File: src/rtl/renkon_pkg.sv
// renkon_pkg: shared widths, core geometry and loader FSM states
package renkon_pkg;
    localparam int DWIDTH         = 16;
    localparam int LWIDTH         = 16;
    localparam int RENKON_CORE    = 8;
    localparam int RENKON_CORELOG = 3;
    localparam int RENKON_NETSIZE = 10;

    typedef enum logic [1:0] {IDLE, SETUP, LOAD, DONE} loader_state_e;
endpackage

File: src/rtl/renkon_net_loader.sv
// renkon_net_loader: streams conv weights into per-core weight memories, round-robin by output channel
module renkon_net_loader
    import renkon_pkg::*;
(
    input  logic                             clk,
    input  logic                             xrst,
    input  logic                             req,
    input  logic        [RENKON_NETSIZE-1:0] net_base,
    input  logic        [LWIDTH-1:0]         total_out,
    input  logic        [LWIDTH-1:0]         total_in,
    input  logic        [LWIDTH-1:0]         conv_kern,
    input  logic                             bias_en,
    input  logic                             s_valid,
    input  logic signed [DWIDTH-1:0]         s_data,
    output logic                             s_ready,
    output logic        [RENKON_CORELOG-1:0] net_sel,
    output logic                             net_we,
    output logic        [RENKON_NETSIZE-1:0] net_addr,
    output logic signed [DWIDTH-1:0]         net_wdata,
    output logic                             busy,
    output logic                             ack
);
    loader_state_e                state_q, state_d;
    logic [LWIDTH-1:0]            tout_q, tout_d;
    logic [RENKON_NETSIZE-1:0]    wpc_q, wpc_d;
    logic [RENKON_NETSIZE-1:0]    k_q, k_d;
    logic [LWIDTH-1:0]            c_q, c_d;
    logic [RENKON_CORELOG-1:0]    sel_q, sel_d;
    logic [RENKON_NETSIZE-1:0]    chbase_q, chbase_d;
    logic                         we_q, we_d;
    logic [RENKON_CORELOG-1:0]    wsel_q, wsel_d;
    logic [RENKON_NETSIZE-1:0]    waddr_q, waddr_d;
    logic signed [DWIDTH-1:0]     wdata_q, wdata_d;
    logic [RENKON_NETSIZE-1:0]    wpc_calc;
    logic                         word_end, last_ch;

    // weights per channel, computed modulo the address space so wrap matches the memory
    assign wpc_calc = RENKON_NETSIZE'(total_in) * RENKON_NETSIZE'(conv_kern) * RENKON_NETSIZE'(conv_kern)
                    + RENKON_NETSIZE'(bias_en);
    assign word_end = k_q == wpc_q - RENKON_NETSIZE'(1);
    assign last_ch  = c_q == tout_q - LWIDTH'(1);

    assign s_ready   = state_q == LOAD;
    assign busy      = state_q != IDLE;
    assign ack       = state_q == DONE;
    assign net_we    = we_q;
    assign net_sel   = wsel_q;
    assign net_addr  = waddr_q;
    assign net_wdata = wdata_q;

    // next state, channel/word counters and the registered write port
    always_comb begin
        state_d  = state_q;
        tout_d   = tout_q;
        wpc_d    = wpc_q;
        k_d      = k_q;
        c_d      = c_q;
        sel_d    = sel_q;
        chbase_d = chbase_q;
        we_d     = 1'b0;
        wsel_d   = wsel_q;
        waddr_d  = waddr_q;
        wdata_d  = wdata_q;
        unique case (state_q)
            IDLE:  state_d = req ? SETUP : IDLE;
            SETUP: begin
                tout_d   = total_out;
                wpc_d    = wpc_calc;
                k_d      = '0;
                c_d      = '0;
                sel_d    = '0;
                chbase_d = net_base;
                state_d  = (total_out == '0 || wpc_calc == '0) ? DONE : LOAD;
            end
            LOAD: if (s_valid) begin
                we_d    = 1'b1;
                wsel_d  = sel_q;
                waddr_d = chbase_q + k_q;
                wdata_d = s_data;
                k_d     = word_end ? '0 : k_q + RENKON_NETSIZE'(1);
                if (word_end) begin
                    c_d   = c_q + LWIDTH'(1);
                    sel_d = sel_q + RENKON_CORELOG'(1);
                    // each core's region advances by one channel once all cores got a channel
                    chbase_d = (sel_q == RENKON_CORELOG'(RENKON_CORE - 1)) ? chbase_q + wpc_q : chbase_q;
                    state_d  = last_ch ? DONE : LOAD;
                end
            end
            DONE:  state_d = IDLE;
            default: state_d = IDLE;
        endcase
    end

    // all state held in one register bank with asynchronous clear
    always_ff @(posedge clk or negedge xrst) begin
        if (!xrst) begin
            state_q  <= IDLE;
            tout_q   <= '0;
            wpc_q    <= '0;
            k_q      <= '0;
            c_q      <= '0;
            sel_q    <= '0;
            chbase_q <= '0;
            we_q     <= 1'b0;
            wsel_q   <= '0;
            waddr_q  <= '0;
            wdata_q  <= '0;
        end else begin
            state_q  <= state_d;
            tout_q   <= tout_d;
            wpc_q    <= wpc_d;
            k_q      <= k_d;
            c_q      <= c_d;
            sel_q    <= sel_d;
            chbase_q <= chbase_d;
            we_q     <= we_d;
            wsel_q   <= wsel_d;
            waddr_q  <= waddr_d;
            wdata_q  <= wdata_d;
        end
    end
endmodule

File: config.mk
export PLATFORM = ihp-sg13g2
export DESIGN_NAME = renkon_net_loader
export DESIGN_NICKNAME = d
export VERILOG_FILES = /design/src/rtl/renkon_pkg.sv /design/src/rtl/renkon_net_loader.sv
export SDC_FILE = /design/constraint.sdc
export NUM_CORES = 1
export LEC_CHECK = 0
export BUFFER_PORTS_ARGS = -buffer_cell sg13g2_buf_2
export CORE_ASPECT_RATIO = 2
export CORE_UTILIZATION = 35
export DETAILED_ROUTE_END_ITERATION = 8
export SLEW_MARGIN = 40
export SYNTH_ARGS = -nofsm -noshare
export SYNTH_HDL_FRONTEND = slang
export SYNTH_SLANG_ARGS = --single-unit
File: constraint.sdc
create_clock -name clk -period 4.45 [get_ports clk]
set_clock_uncertainty 0.15 [all_clocks]
set_input_delay 0.2225 -clock clk [delete_from_list [all_inputs] [get_ports clk]]
set_output_delay 0.2225 -clock clk [all_outputs]
set_load 0.1 [all_outputs]
; ---- After elaboration in Yosys (flattened, before gate mapping)
; Cells that the tools add are included.
[classes]
eq_ne = 9
mux = 21
mul = 2
n_reduce_logical = 11
addsub = 8
[ops]
columns = cell, count
row1 = two-way mux 10 bit, 5
row2 = case mux 10 bit (2 select lines), 2
row3 = two-way mux 16 bit, 2
row4 = case mux 16 bit (2 select lines), 1
row5 = adder 10 bit, 2
row6 = multiplier 10 x 10 -> 10 bit, 2
row7 = "adder 16 x 1 -> 16 bit, second input constant", 1
row8 = equality test 16 bit, 1
row9 = logical NOT 16 bit, 1
row10 = "subtractor 16 x 1 -> 16 bit, second input constant", 1
row11 = adder 10 x 1 -> 10 bit, 1
row12 = "adder 10 x 1 -> 10 bit, second input constant", 1
row13 = equality test 10 bit, 1
row14 = logical NOT 10 bit, 1
row15 = "subtractor 10 x 1 -> 10 bit, second input constant", 1
row16 = case mux 2 bit (4 select lines), 1
row17 = two-way mux 3 bit, 2
row18 = case mux 3 bit (2 select lines), 1
row19 = AND reduction 2 bit, 3
row20 = two-way mux 1 bit, 5
row21 = "equality test 2 bit, second input constant", 2
row22 = two-way mux 2 bit, 2
row23 = "inequality test 2 x 1 -> 1 bit, second input constant", 2
row24 = AND reduction 4 bit, 1
row25 = 8 further kinds, 9
[word_totals]
elab_cells = 62
inputBits = 79
ff_bits = 97
out_inout_bits = 33

; ---- Depth between registers and ports, before layout
; Gate-level depths: netlist of run 1.
[logic_depth]
word_depth = 7
depth_mapped = 27
depth_no_buf = 19

; ---- Least setup slack after synthesis of run 1
; No wires, ideal clock.
[synth_timing]
path_type = input -> register
from = input port total_in[3]
to = register state_q[0]
setup_ns = 0.124
t_arrival_ns = 3.195
required_time_ns = 4.176
setup_slack_ns = 0.981
stages = 21
path_buffers = 2
cell_sequence = buf_8 > buf_16 > nand4_1 > a21oi_2 > xor2_1 > xnor2_1 > xor2_1 > xor2_1 > xnor2_1 > xnor2_1 > mux2_2 > xor2_1 > or4_1 > and4_1 > nand4_1 > xnor2_1 > xnor2_1 > xor2_1 > mux2_1 > o21ai_1 > o21ai_1
[synth_between]
elab_chain_len = 7
[synth_rtl]
columns = element, line
row1 = "start, declared", renkon_net_loader.sv:10  ; input logic [LWIDTH-1:0] total_in,
row2 = multiplier 10 x 10 -> 10 bit (2 in series), renkon_net_loader.sv:38  ; assign wpc_calc = RENKON_NETSIZE'(total_in) * RENKON_NETSIZE'(conv_kern) * RENKON_NETSIZE'(conv_kern)
row3 = adder 10 x 1 -> 10 bit, renkon_net_loader.sv:39  ; + RENKON_NETSIZE'(bias_en);
row4 = logical NOT 10 bit, renkon_net_loader.sv:73  ; state_d = (total_out == '0 || wpc_calc == '0) ? DONE : LOAD;
row5 = logical OR 1 bit, renkon_net_loader.sv:73
row6 = two-way mux 1 bit, renkon_net_loader.sv:73
row7 = case mux 2 bit (4 select lines), renkon_net_loader.sv:64  ; unique case (state_q)
row8 = "end signal, assigned", renkon_net_loader.sv:109  ; state_q <= state_d;
row9 = "end, declared", renkon_net_loader.sv:23  ; loader_state_e state_q, state_d;
; No other way between the ends.
; A chain may end at the register's enable or synchronous reset.

; ---- Final worst setup path of run 1
[layout_timing]
from = input port total_in[2]
to = register wpc_q[9]
[layout_between]
elab_chain_len = 3
[layout_rtl]
columns = element, line
row1 = multiplier 10 x 10 -> 10 bit (2 in series), renkon_net_loader.sv:38
row2 = adder 10 x 1 -> 10 bit, renkon_net_loader.sv:39
row3 = "end signal, assigned", renkon_net_loader.sv:111  ; wpc_q <= wpc_d;
row4 = "end, declared", renkon_net_loader.sv:25  ; logic [RENKON_NETSIZE-1:0] wpc_q, wpc_d;
; No other way between the ends.

==> results.md, run 1 <==
* Hold Path Sink: net_wdata[15]
* Initial DRT Pass Iterations at 5
* Nets at 1588
* Seq cells post-synth at 97
* Vias per inst at 6.46
* Clock Latency Late Sink at approximately 0.23 ns
* Hold Crit Start: s_data[15]
* Core area at just over 0.05 mm²
* Postcts setup bufs at 0
* Syn Area/Cell at 13.2 µm²
* Final setup fails at 0
* Reg2reg end: c_q[15]
* Tot Pwr at 6.03 mW
* Die Y at 357 µm
* TritonCTS Buffers at 25
* Worst-case vdd ir drop at 5640 µV
* Hold path depth at 2
* Die area at 0.0699 mm²
* Crit path capture type: flop
* Post_cts resized at 0
* Total GRT Usage at 7.05%
* Reg2Reg Setup Slack at 1.20 ns
* Initial Utilization at 35.6%
* Io pins at 112
* Hpwl dp at a little over 30000 µm
* RSZ-0062 raised after global routing: no
* Drt drc at 0
* Max cap viols at 0
* Fmax achieved at approximately 250 MHz
* Clk pin slew, worst setup/hold paths at 0.02 ns
* Min cycle time layout at 3.98 ns
* Sequential cell area fraction in the yosys report at about a quarter
* Pwr per Cell Area at approximately 300 mW/mm²
* CTS tree: built
* Die X at 196 µm
* Outcome: finished clean
* First-pass GRT wire length at 59200 µm
* Worst hold path type: in2reg
* LEAKAGE at 2030 nW
* Pins over their fanout limit at 0
* Setup Crit Path Kind: in2reg
* Critical path arrival at 3.94 ns
* Startpoint class of the critical path: input port
* Reg2Reg Depth at 18
* Largest net degree at the start of global routing at 9
* Final period util at between 80% and 90%
* Reg2reg start: wpc_q[1]
* YS warnings at 1
* Least-Margin Pin Slew at 0.433 ns
* Share of cells above drive strength 1 at 9.42%
* Synthesized Nets at 1456
* Syn Inst Count at about 1.4k
* Mapped Area at ~0.018 mm²
* Slew Limit Fails at 0
* Final setup TNS at 0 ns
* Worst slew margin at slightly above 80%
* Well Taps at 0
* DR iter-0 viols at 634
* GR Overflow Total at 0
* Site Rows at 84
* Routed WL per cell at 24.6 µm
* WP data required at approximately 4.4 ns
* Clock Path Buffers at 3
* Routed vias at 9748
* Clock sink count at 97
* Final Hold Viols at 0
* Vias in the first global route at 9106
* Antenna cells at 0
* Final core occ at 39.0%
* Fill count at roughly 3.3k
* CTS H-tree lvls at 4
* Detailed Route WL at 37100 µm
* Antenna viol nets, final at 0
* Synthesis-to-finish area growth at 9.61%
* Initial antenna violation count at 0
* Clock root cell: buf_16
* Critical path peak fanout at 8
* Gpl congestion at just over 0.5
* IO buf count at 99
* Cts hold-fix bufs at 0
* Netlist cell types at 37
[flip-flops by register name, summed over array words and instances, names as in the netlist]
name       cells
net_sel        3
state_q        2
net_addr      10
tout_q        16
sel_q          3
k_q           10
net_we         1
c_q           16
wpc_q         10
chbase_q      10
net_wdata     16
[synth_stat cells, drive strengths merged]
master | instances | share of area [%]
xnor2 | 151 | 12
or2 | 18 | 0.90
nor4 | 10 | 0.72
dfrbpq | 97 | 26
a22oi | 42 | 2.5
a21oi | 69 | 3.5
or4 | 4 | 0.32
and4 | 8 | 0.64
or3 | 7 | 0.49
nand3 | 56 | 2.8
and2 | 31 | 1.6
nor2b | 18 | 0.90
a221oi | 17 | 1.4
o21ai | 156 | 7.8
inv | 55 | 1.7
mux2 | 63 | 6.3
a21o | 28 | 2.0
nand2b | 28 | 1.4
and3 | 7 | 0.49
nand3b | 13 | 0.91
nor3 | 32 | 1.7
nand4 | 26 | 1.6
buf | 114 | 6.5
xor2 | 60 | 4.8
nand2 | 175 | 7.1
nor2 | 92 | 3.7
[worst max-delay path by stage]
stage                startpoint          to  slack (ns)  cells past startpoint
floorplan           total_in[3]  state_q[0]        0.98                     21
global placement    total_in[1]    wpc_q[9]        0.24                     22
detailed placement  total_in[1]    wpc_q[9]        0.20                     22
CTS                 total_in[1]    wpc_q[9]        0.45                     22
global route        total_in[1]    wpc_q[9]        0.17                     21
finish              total_in[2]    wpc_q[9]        0.47                     23
[power breakdown]
part           internal (mW)  switching [mW]
Sequential              1.61           0.171
Clock                  0.816           0.315
Combinational           1.22            1.90
[routing by layer]
layer	vias to the layer above	global-route usage [%]	wire length, µm
Metal5	-	0	5
Metal4	3	0.761	3120
Metal3	360	8.37	12800
Metal2	4353	20.6	21200
Metal1	5032	-	-
[layout by cell type (no fill, tap or decap), drive strengths merged]
cell    count
nand4      26
nand3      56
a21oi      69
a21o       28
nor4       10
xnor2     151
xor2       60
dfrbpq     97
a221oi     17
and4        8
or4         4
mux2       63
or2        18
nand2b     28
and2       31
nand2     175
nor2       92
inv        56
and3        7
o21ai     156
a22oi      42
buf       244
nor2b      18
or3         7
nor3       32
nand3b     13
[critical path: stages]
cell      delay, ns
buf_2          0.10
buf_2          0.13
buf_1          0.13
nand3b_1       0.07
a21oi_1        0.08
a221oi_1       0.21
a21o_1         0.27
mux2_1         0.22
xnor2_1        0.28
nand2_1        0.17
xor2_1         0.16
xor2_1         0.25
buf_1          0.18
mux2_1         0.13
nand3_1        0.11
a21o_1         0.19
nand4_1        0.07
nand3_1        0.22
and4_1         0.15
nor4_2         0.14
nand3_1        0.12
xnor2_1        0.18
mux2_1         0.14
[logic make-up after synthesis]
group	Yosys count	share of synthesized area, %
DFF	97	26.2
xor gates and xnor gates	211	16.9
AOI/OAI and AO/OA	312	17.2
and+or+nand+nor	525	25.2
buffers and inverters	169	8.17
muxes	63	6.32
[area by class of cell]
class	instances	area [µm²]	area share, %
Multi-Input combinational cell	1111	11900	59.9
Sequential cell	97	4750	23.9
Timing Repair Buffer	219	1780	8.95
Clock buffer	25	1130	5.71
Inverter	55	305	1.53
Clock inverter	1	5.44	0.0274
[metrics by stage]
stage / hold WS (ns) / std cells / setup slack (ns) / instance area [µm²]
after floorplan: 0.131 / 1377 / 0.981 / 18100
after global placement: 0.120 / 1482 / 0.244 / 18700
after detailed placement: 0.125 / 1482 / 0.202 / 18700
after CTS: 0.0149 / 1508 / 0.448 / 19900
after global routing: 0.0107 / 1508 / 0.165 / 19900
final: 0.0344 / 1508 / 0.468 / 19900
Note: power is estimated with default switching activity, not from simulation.
==> run 2: changes to the inputs <==
--- a/config.mk
+++ b/config.mk
@@ -6,9 +6,9 @@
 export NUM_CORES = 1
 export LEC_CHECK = 0
 export BUFFER_PORTS_ARGS = -buffer_cell sg13g2_buf_2
-export CORE_ASPECT_RATIO = 2
 export CORE_UTILIZATION = 35
 export DETAILED_ROUTE_END_ITERATION = 8
+export PLACE_DENSITY = 0.57
 export SLEW_MARGIN = 40
 export SYNTH_ARGS = -nofsm -noshare
 export SYNTH_HDL_FRONTEND = slang
==> run 2 against run 1 <==
Net effect: the flow now finishes with violations (fanout limit); design area rose by 0.94%; register-to-register slack improved by 0.09 ns; sequential share of layout area fell by 0.22 points; critical endpoint is now state_q[0]; highest routed layer unchanged.
==> results.md, run 2 (synthesis results as in run 1) <==
* Die Y at 263 µm (-26%)
* Hpwl dp at 29700 µm (-4.2%)
* RSZ-0062 raised after global routing: no
* CTS tree: built
* Site Rows at 59 (-30%)
* Fmax achieved at 255 MHz (+1.7%)
* Critical Path Start: total_in[1]
* Worst-case vdd ir drop at 6300 µV (+12%)
* LEAKAGE at 2010 nW (-1.3%)
* Setup Crit Path Kind: in2reg
* Failing checks: fanout limit
* Slew Limit Fails at 0 (unchanged)
* Outcome: complete, but fails checks
* Max stage delay on crit path at 0.35 ns (+0.07 ns)
* Final period util at 88.0% (-1.5 points)
* Crit-path cells: buf_2, buf_1, nand2_1, nor3_2, xor2_1, xnor2_1, xor2_1, xor2_1, xnor2_1, xnor2_1, xor2_1, nand2_1, xnor2_1, xnor2_1, a221oi_1, nand3_1, and4_1, nor4_2, nand3_1, xnor2_1, o21ai_1
* Crit path capture type: flop
* Drt drc at 0 (unchanged)
* Fill count at 3244 (-1.6%)
* Final setup fails at 0 (unchanged)
* Initial DRT Pass Iterations at 4 (-1)
* Most common cell after layout, fill and taps aside: nand2_1
* Initial antenna violation count at 0 (unchanged)
* TritonCTS Buffers at 17 (-32%)
* Fin area at 0.0200 mm² (+0.94%)
* Most used cell, CP: xnor2_1
* Worst slew margin at 83.3% (+0.58 points)
* Area of the multi-input gates at 0.0119 mm² (unchanged)
* Largest net degree at the start of global routing at 17 (+8)
* Antenna viol nets, final at 0 (unchanged)
* Total GRT Usage at 7.03% (-0.020 points)
* Clock Path Buffers at 2 (-1)
* Post_cts resized at 0 (unchanged)
* Register area at 0.00475 mm² (unchanged)
* Synthesis-to-finish area growth at 10.6%
* Clock Latency Late Sink at 0.31 ns (+0.08 ns)
* Vias in the first global route at 9401 (+3.2%)
* WP data required at 4.46 ns (+0.05 ns)
* Share of cells above drive strength 1 at 8.70% (-0.72 points)
* Pwr per Cell Area at 284 mW/mm² (-6.4%)
* Postcts setup bufs at 0 (unchanged)
* Wire length on Metal3 at 15900 µm (+24%)
* Initial Utilization at 35.8% (+0.19 points)
* Gpl congestion at 0.474 (-8.1%)
* Least-Margin Pin Slew at 0.418 ns (-0.0144 ns)
* Max cap viols at 0 (unchanged)
* WL Metal2 at 20100 µm (-5.2%)
* DR iter-0 viols at 470 (-26%)
* Slowest library cell on the worst path: a221oi_1
* Critical path peak fanout at 7 (-1)
* Startpoint class of the critical path: input port
* Reg2reg start: wpc_q[1]
* Hold Crit Start: net_base[8]
* Die area at 0.0689 mm² (-1.4%)
* Metal4 Wirelength at 1220 µm (-61%)
* Antenna cells at 0 (unchanged)
* Vias per inst at 6.22 (-3.8%)
* Most frequent cells in the layout: nand2_1, o21ai_1, xnor2_1
* Io pins at 112 (unchanged)
* Pins over their fanout limit at 1 (+1)
* Cell Area, Placed at 0.0187 mm² (-0.23%)
* Nets at 1607 (+1.2%)
* CTS H-tree lvls at 4 (unchanged)
* GR Overflow Total at 0 (unchanged)
* Well Taps at 0 (unchanged)
* Final Hold Viols at 0 (unchanged)
* Final setup TNS at 0 ns (unchanged)
* Min cycle time layout at 3.92 ns (-0.0663 ns)
* Critical path arrival at 3.92 ns (-0.02 ns)
* Routed WL per cell at 24.2 µm (-1.8%)
* IO buf count at 99 (unchanged)
* Worst hold path type: in2reg
* Core area at 0.0506 mm² (-0.53%)
* Routed vias at 9583 (-1.7%)
* Detailed Route WL at 37200 µm (+0.33%)
* Clock sink count at 97 (unchanged)
* Clk pin slew, worst setup/hold paths at 0.03 ns (about the same)
* First-pass GRT wire length at 59100 µm (-0.29%)
* Final hold slack at 0.0252 ns (-0.00919 ns)
* Die X at 263 µm (+34%)
* Clock root cell: buf_8
## run 2: power breakdown
part / switching (mW) / internal (mW)
registers: 0.177 / 1.60
logic: 1.87 / 1.22
clock network: 0.273 / 0.549
## run 2: worst max-delay path, delay by kind of cell
kind / cells / cell delay [ns]
buffers and inverters: 2 / 0.26
xor gates and xnor gates: 10 / 1.78
and+or+nand+nor: 7 / 1.21
AOI/OAI and AO/OA: 2 / 0.47
## run 2: per-layer routing
layer | share of wire (%) | GRT usage, % | up-vias
Metal4 | 3.3 | 0.0688 | 2
Metal1 | - | - | 5075
Metal5 | 0.030 | 0 | -
Metal2 | 54 | 18.2 | 4294
Metal3 | 43 | 10.6 | 212
## run 2: repair_timing
item | 4_1_cts | 5_1_grt
hold buffers | 33 | 0
endpoints found under the setup margin | 0 | 0
hold endpoints to repair | 34 | 0
## run 2: final cells by class
| cell class | instances | share of cell area [%] |
|---|---|---|
| repair buffers | 246 | 11.3 |
| clock buffers | 17 | 3.74 |
| clock inverters | 15 | 0.407 |
| flip-flops and latches | 97 | 23.7 |
| inverters | 55 | 1.52 |
| multi-input cells | 1111 | 59.3 |
## run 2: final timing paths
kind                                 endpoint  slack, ns  depth (start not counted)
worst max-delay path               state_q[0]       0.53                         21
worst min-delay path              chbase_q[8]       0.03                          3
worst max register to register        c_q[15]       1.29                         18
worst min register to register    net_addr[3]       0.13                          2
max in group asynchronous        net_wdata[2]       2.88                          6
min in group asynchronous       net_wdata[14]       0.34                          2
## run 2: metrics by stage
stage | utilization (%) | worst slack (ns) | instances | power, mW
CTS | 39.6 | 0.564 | 1541 | 5.73
finish | 39.6 | 0.535 | 1541 | 5.70
floorplan | - | 0.981 | 1377 | 4.29
global placement | 36.9 | 0.279 | 1476 | 4.82
detailed placement | 36.9 | 0.254 | 1476 | 4.88
global route | 39.6 | 0.184 | 1541 | 6.08
==> run 3: changes to the inputs <==
--- a/config.mk
+++ b/config.mk
@@ -6,9 +6,9 @@
 export NUM_CORES = 1
 export LEC_CHECK = 0
 export BUFFER_PORTS_ARGS = -buffer_cell sg13g2_buf_2
-export CORE_UTILIZATION = 35
+export CORE_UTILIZATION = 51
 export DETAILED_ROUTE_END_ITERATION = 8
-export PLACE_DENSITY = 0.57
+export PLACE_DENSITY = 0.76
 export SLEW_MARGIN = 40
 export SYNTH_ARGS = -nofsm -noshare
 export SYNTH_HDL_FRONTEND = slang
==> constraint.sdc (replaced) <==
create_clock -name clk -period 4.45 [get_ports clk]
set_clock_uncertainty 0.15 [all_clocks]
set_input_delay 0.89 -clock clk [delete_from_list [all_inputs] [get_ports clk]]
set_output_delay 0.89 -clock clk [all_outputs]
set_load 0.1 [all_outputs]
==> run 3 against run 2 <==
Net effect: the flow still finishes with violations (fanout limit); flip-flop and latch count unchanged; global-route usage grew 2.1 points; total power is 1.6% higher; sequential power barely moved; clock power decreased by 1%; first-iteration DRC count up 49%; worst hold slack better by 0.11 ns; sequential share of layout area barely moved; fmax fell by 6.0%; critical endpoint unchanged; largest power group unchanged.
==> results.md, run 3 (synthesis results as in run 1) <==
* Drt drc at 0 (unchanged)
* Final period util at 93.6% (+5.6 points)
* Least-Margin Pin Slew at 0.410 ns (-0.00821 ns)
* Most frequent cells in the layout: nand2_1, buf_1, o21ai_1
* Most used cell, CP: xnor2_1
* Outcome: complete, but fails checks
* Worst hold path type: reg2reg
* Vias per inst at 6.26 (+0.74%)
* Pwr per Cell Area at 289 mW/mm² (+1.7%)
* First-pass GRT wire length at 56900 µm (-3.7%)
* Seq pwr share at 30.8% (-0.5 points)
* Slowest library cell on the worst path: a221oi_1
* Nets at 1638 (+1.9%)
* Cell count after placement at 1530 (+3.7%)
* Clock Path Buffers at 2 (unchanged)
* Switch share at 40.6% (-0.11 points)
* Failing checks: fanout limit
* Antenna cells at 0 (unchanged)
* Routed WL per cell at 22.3 µm (-7.7%)
* IO buf count at 99 (unchanged)
* Gpl congestion at 0.534 (+13%)
* Die Y at 223 µm (-15%)
* GR Overflow Total at 0 (unchanged)
* Clk pin slew, worst setup/hold paths at 0.03 ns (about the same)
* Detailed Route WL at 35100 µm (-5.8%)
* Site Rows at 49 (-17%)
* Die X at 223 µm (-15%)
* WP data required at 4.46 ns (about the same)
* WP buf/inv at 5 (+3)
* Crit path capture type: flop
* Clk pwr share at 14.1% (-0.4 points)
* Switching Power at 2.35 mW (+1.4%)
* Vias in the first global route at 9260 (-1.5%)
* Non-Filler Instances at 1572 (+2.0%)
* Dpl ws at -0.0655 ns (-0.319 ns)
* Io pins at 112 (unchanged)
* TritonCTS Buffers at 17 (unchanged)
* Comb pwr share at 55.2% (+0.9 points)
* Initial Utilization at 52.0% (+16 points)
* Worst slew margin at 83.6% (+0.33 points)
* Synthesis-to-finish area growth at 10.6% (about the same)
* Setup Crit Path Kind: in2reg
* Most common cell after layout, fill and taps aside: nand2_1
* Startpoint class of the critical path: input port
* Cell Area, Placed at 0.0191 mm² (+2.4%)
* Setup slack after layout at 0.286 ns (-0.249 ns)
* Clock root cell: buf_8
* Total GRT Usage at 9.14% (+2.1 points)
* Antenna viol nets, final at 0 (unchanged)
* Tot Pwr at 5.79 mW (+1.6%)
* Core area at 0.0349 mm² (-31%)
* Routed vias at 9848 (+2.8%)
* Hpwl dp at 28400 µm (-4.2%)
* Largest net degree at the start of global routing at 17 (unchanged)
* Final Hold Viols at 0 (unchanged)
* Crit-path cells: buf_2, buf_2, buf_1, o21ai_1, a221oi_1, a21o_1, mux2_1, xnor2_1, buf_2, nand2_1, a221oi_1, xnor2_1, xnor2_1, buf_1, nor2_1, nor2_2, nor4_2, nor3_2, and4_1, nor4_2, nand3_1, xnor2_1, o21ai_1
* Fin area at 0.0200 mm² (about the same)
* Critical path arrival at 4.17 ns (+0.25 ns)
* P_int at 3.44 mW (+1.8%)
* Clock Latency Late Sink at 0.30 ns (about the same)
* Initial DRT Pass Iterations at 5 (+1)
* Delay-heaviest family, CP: simple AND/OR/NAND/NOR gates
* Clock sink count at 97 (unchanged)
* Share of cells above drive strength 1 at 9.29% (+0.59 points)
* Die area at 0.0500 mm² (-28%)
* Worst-case vdd ir drop at 9620 µV (+53%)
* Min cycle time layout at 4.16 ns (+0.249 ns)
* Slew Limit Fails at 0 (unchanged)
* CTS tree: built
* LEAKAGE at 1040 nW (-48%)
* Critical path peak fanout at 8 (+1)
* Fmax achieved at 240 MHz (-6.0%)
* Initial antenna violation count at 0 (unchanged)
* Max stage delay on crit path at 0.25 ns (-0.10 ns)
* DR iter-0 viols at 700 (+49%)
* Pins over their fanout limit at 1 (unchanged)
* Final setup fails at 0 (unchanged)
* Post_cts resized at 0 (unchanged)
* CTS H-tree lvls at 4 (unchanged)
* Max cap viols at 0 (unchanged)
* Well Taps at 0 (unchanged)
* Final setup TNS at 0 ns (unchanged)
[run 3: cell count changes in the layout (fill, tap and decap cells not counted)]
cell / previous run / this run
dlygate4sd3_1: 33 / 0
buf_1: 112 / 164
buf_2: 100 / 108
buf_8: 1 / 3
buf_4: 1 / 3
[run 3: path summary, 6_finish.rpt]
kind | from | endpoint | slack, ns | depth (start not counted)
min reg2reg | net_addr[1] | net_addr[1] | 0.13 | 2
max reg2reg | wpc_q[1] | c_q[15] | 1.23 | 18
max in group asynchronous | xrst | chbase_q[6] | 2.49 | 5
min | net_addr[1] | net_addr[1] | 0.13 | 2
min in group asynchronous | xrst | net_wdata[9] | 0.67 | 1
max | total_in[2] | state_q[0] | 0.29 | 23
[run 3: power groups by stage]
stage | clock, mW | sequential, mW | combinational, mW
floorplan | 0 | 2.13 | 2.16
global placement | 0 | 1.78 | 3.06
detailed placement | 0 | 1.79 | 3.14
CTS | 0.822 | 1.78 | 3.16
global route | 0.857 | 1.81 | 3.47
finish | 0.815 | 1.78 | 3.19
[run 3: repair_timing]
action                                  4_1_cts  5_1_grt
endpoints found under the hold margin         0        0
hold buffers                                  0        0
setup buffers                                 0       10
endpoints found under the setup margin        0        2
[run 3: layer usage]
layer | up-vias | track usage (%) | wire [µm]
Metal5 | - | 0 | 0
Metal4 | 0 | 0.0348 | 1690
Metal3 | 301 | 12.9 | 14200
Metal1 | 5144 | - | -
Metal2 | 4403 | 25.0 | 19200
[run 3: layout make-up]
type | count | area (µm²)
Sequential cell | 97 | 4750
Multi-Input combinational cell | 1111 | 11900
Fill cell | 1925 | 14800
Timing Repair Buffer | 277 | 2260
Clock buffer | 17 | 749
Clock inverter | 15 | 81.6
Inverter | 55 | 305
[run 3: worst register-to-register path: cells and delay by family, from the launching register on]
kind | cells | stage delay [ns]
and+or+nand+nor | 15 | 2.36
muxes | 1 | 0.16
AOI/OAI and AO/OA | 1 | 0.08
DFF | 1 | 0.26
xor gates and xnor gates | 1 | 0.12
[run 3: through the flow]
step	hold slack (ns)	utilization, %
after detailed placement	0.125	54.9
after global placement	0.120	54.9
final	0.132	57.5
after floorplan	0.131	-
after CTS	0.134	57.2
after global routing	0.147	57.5
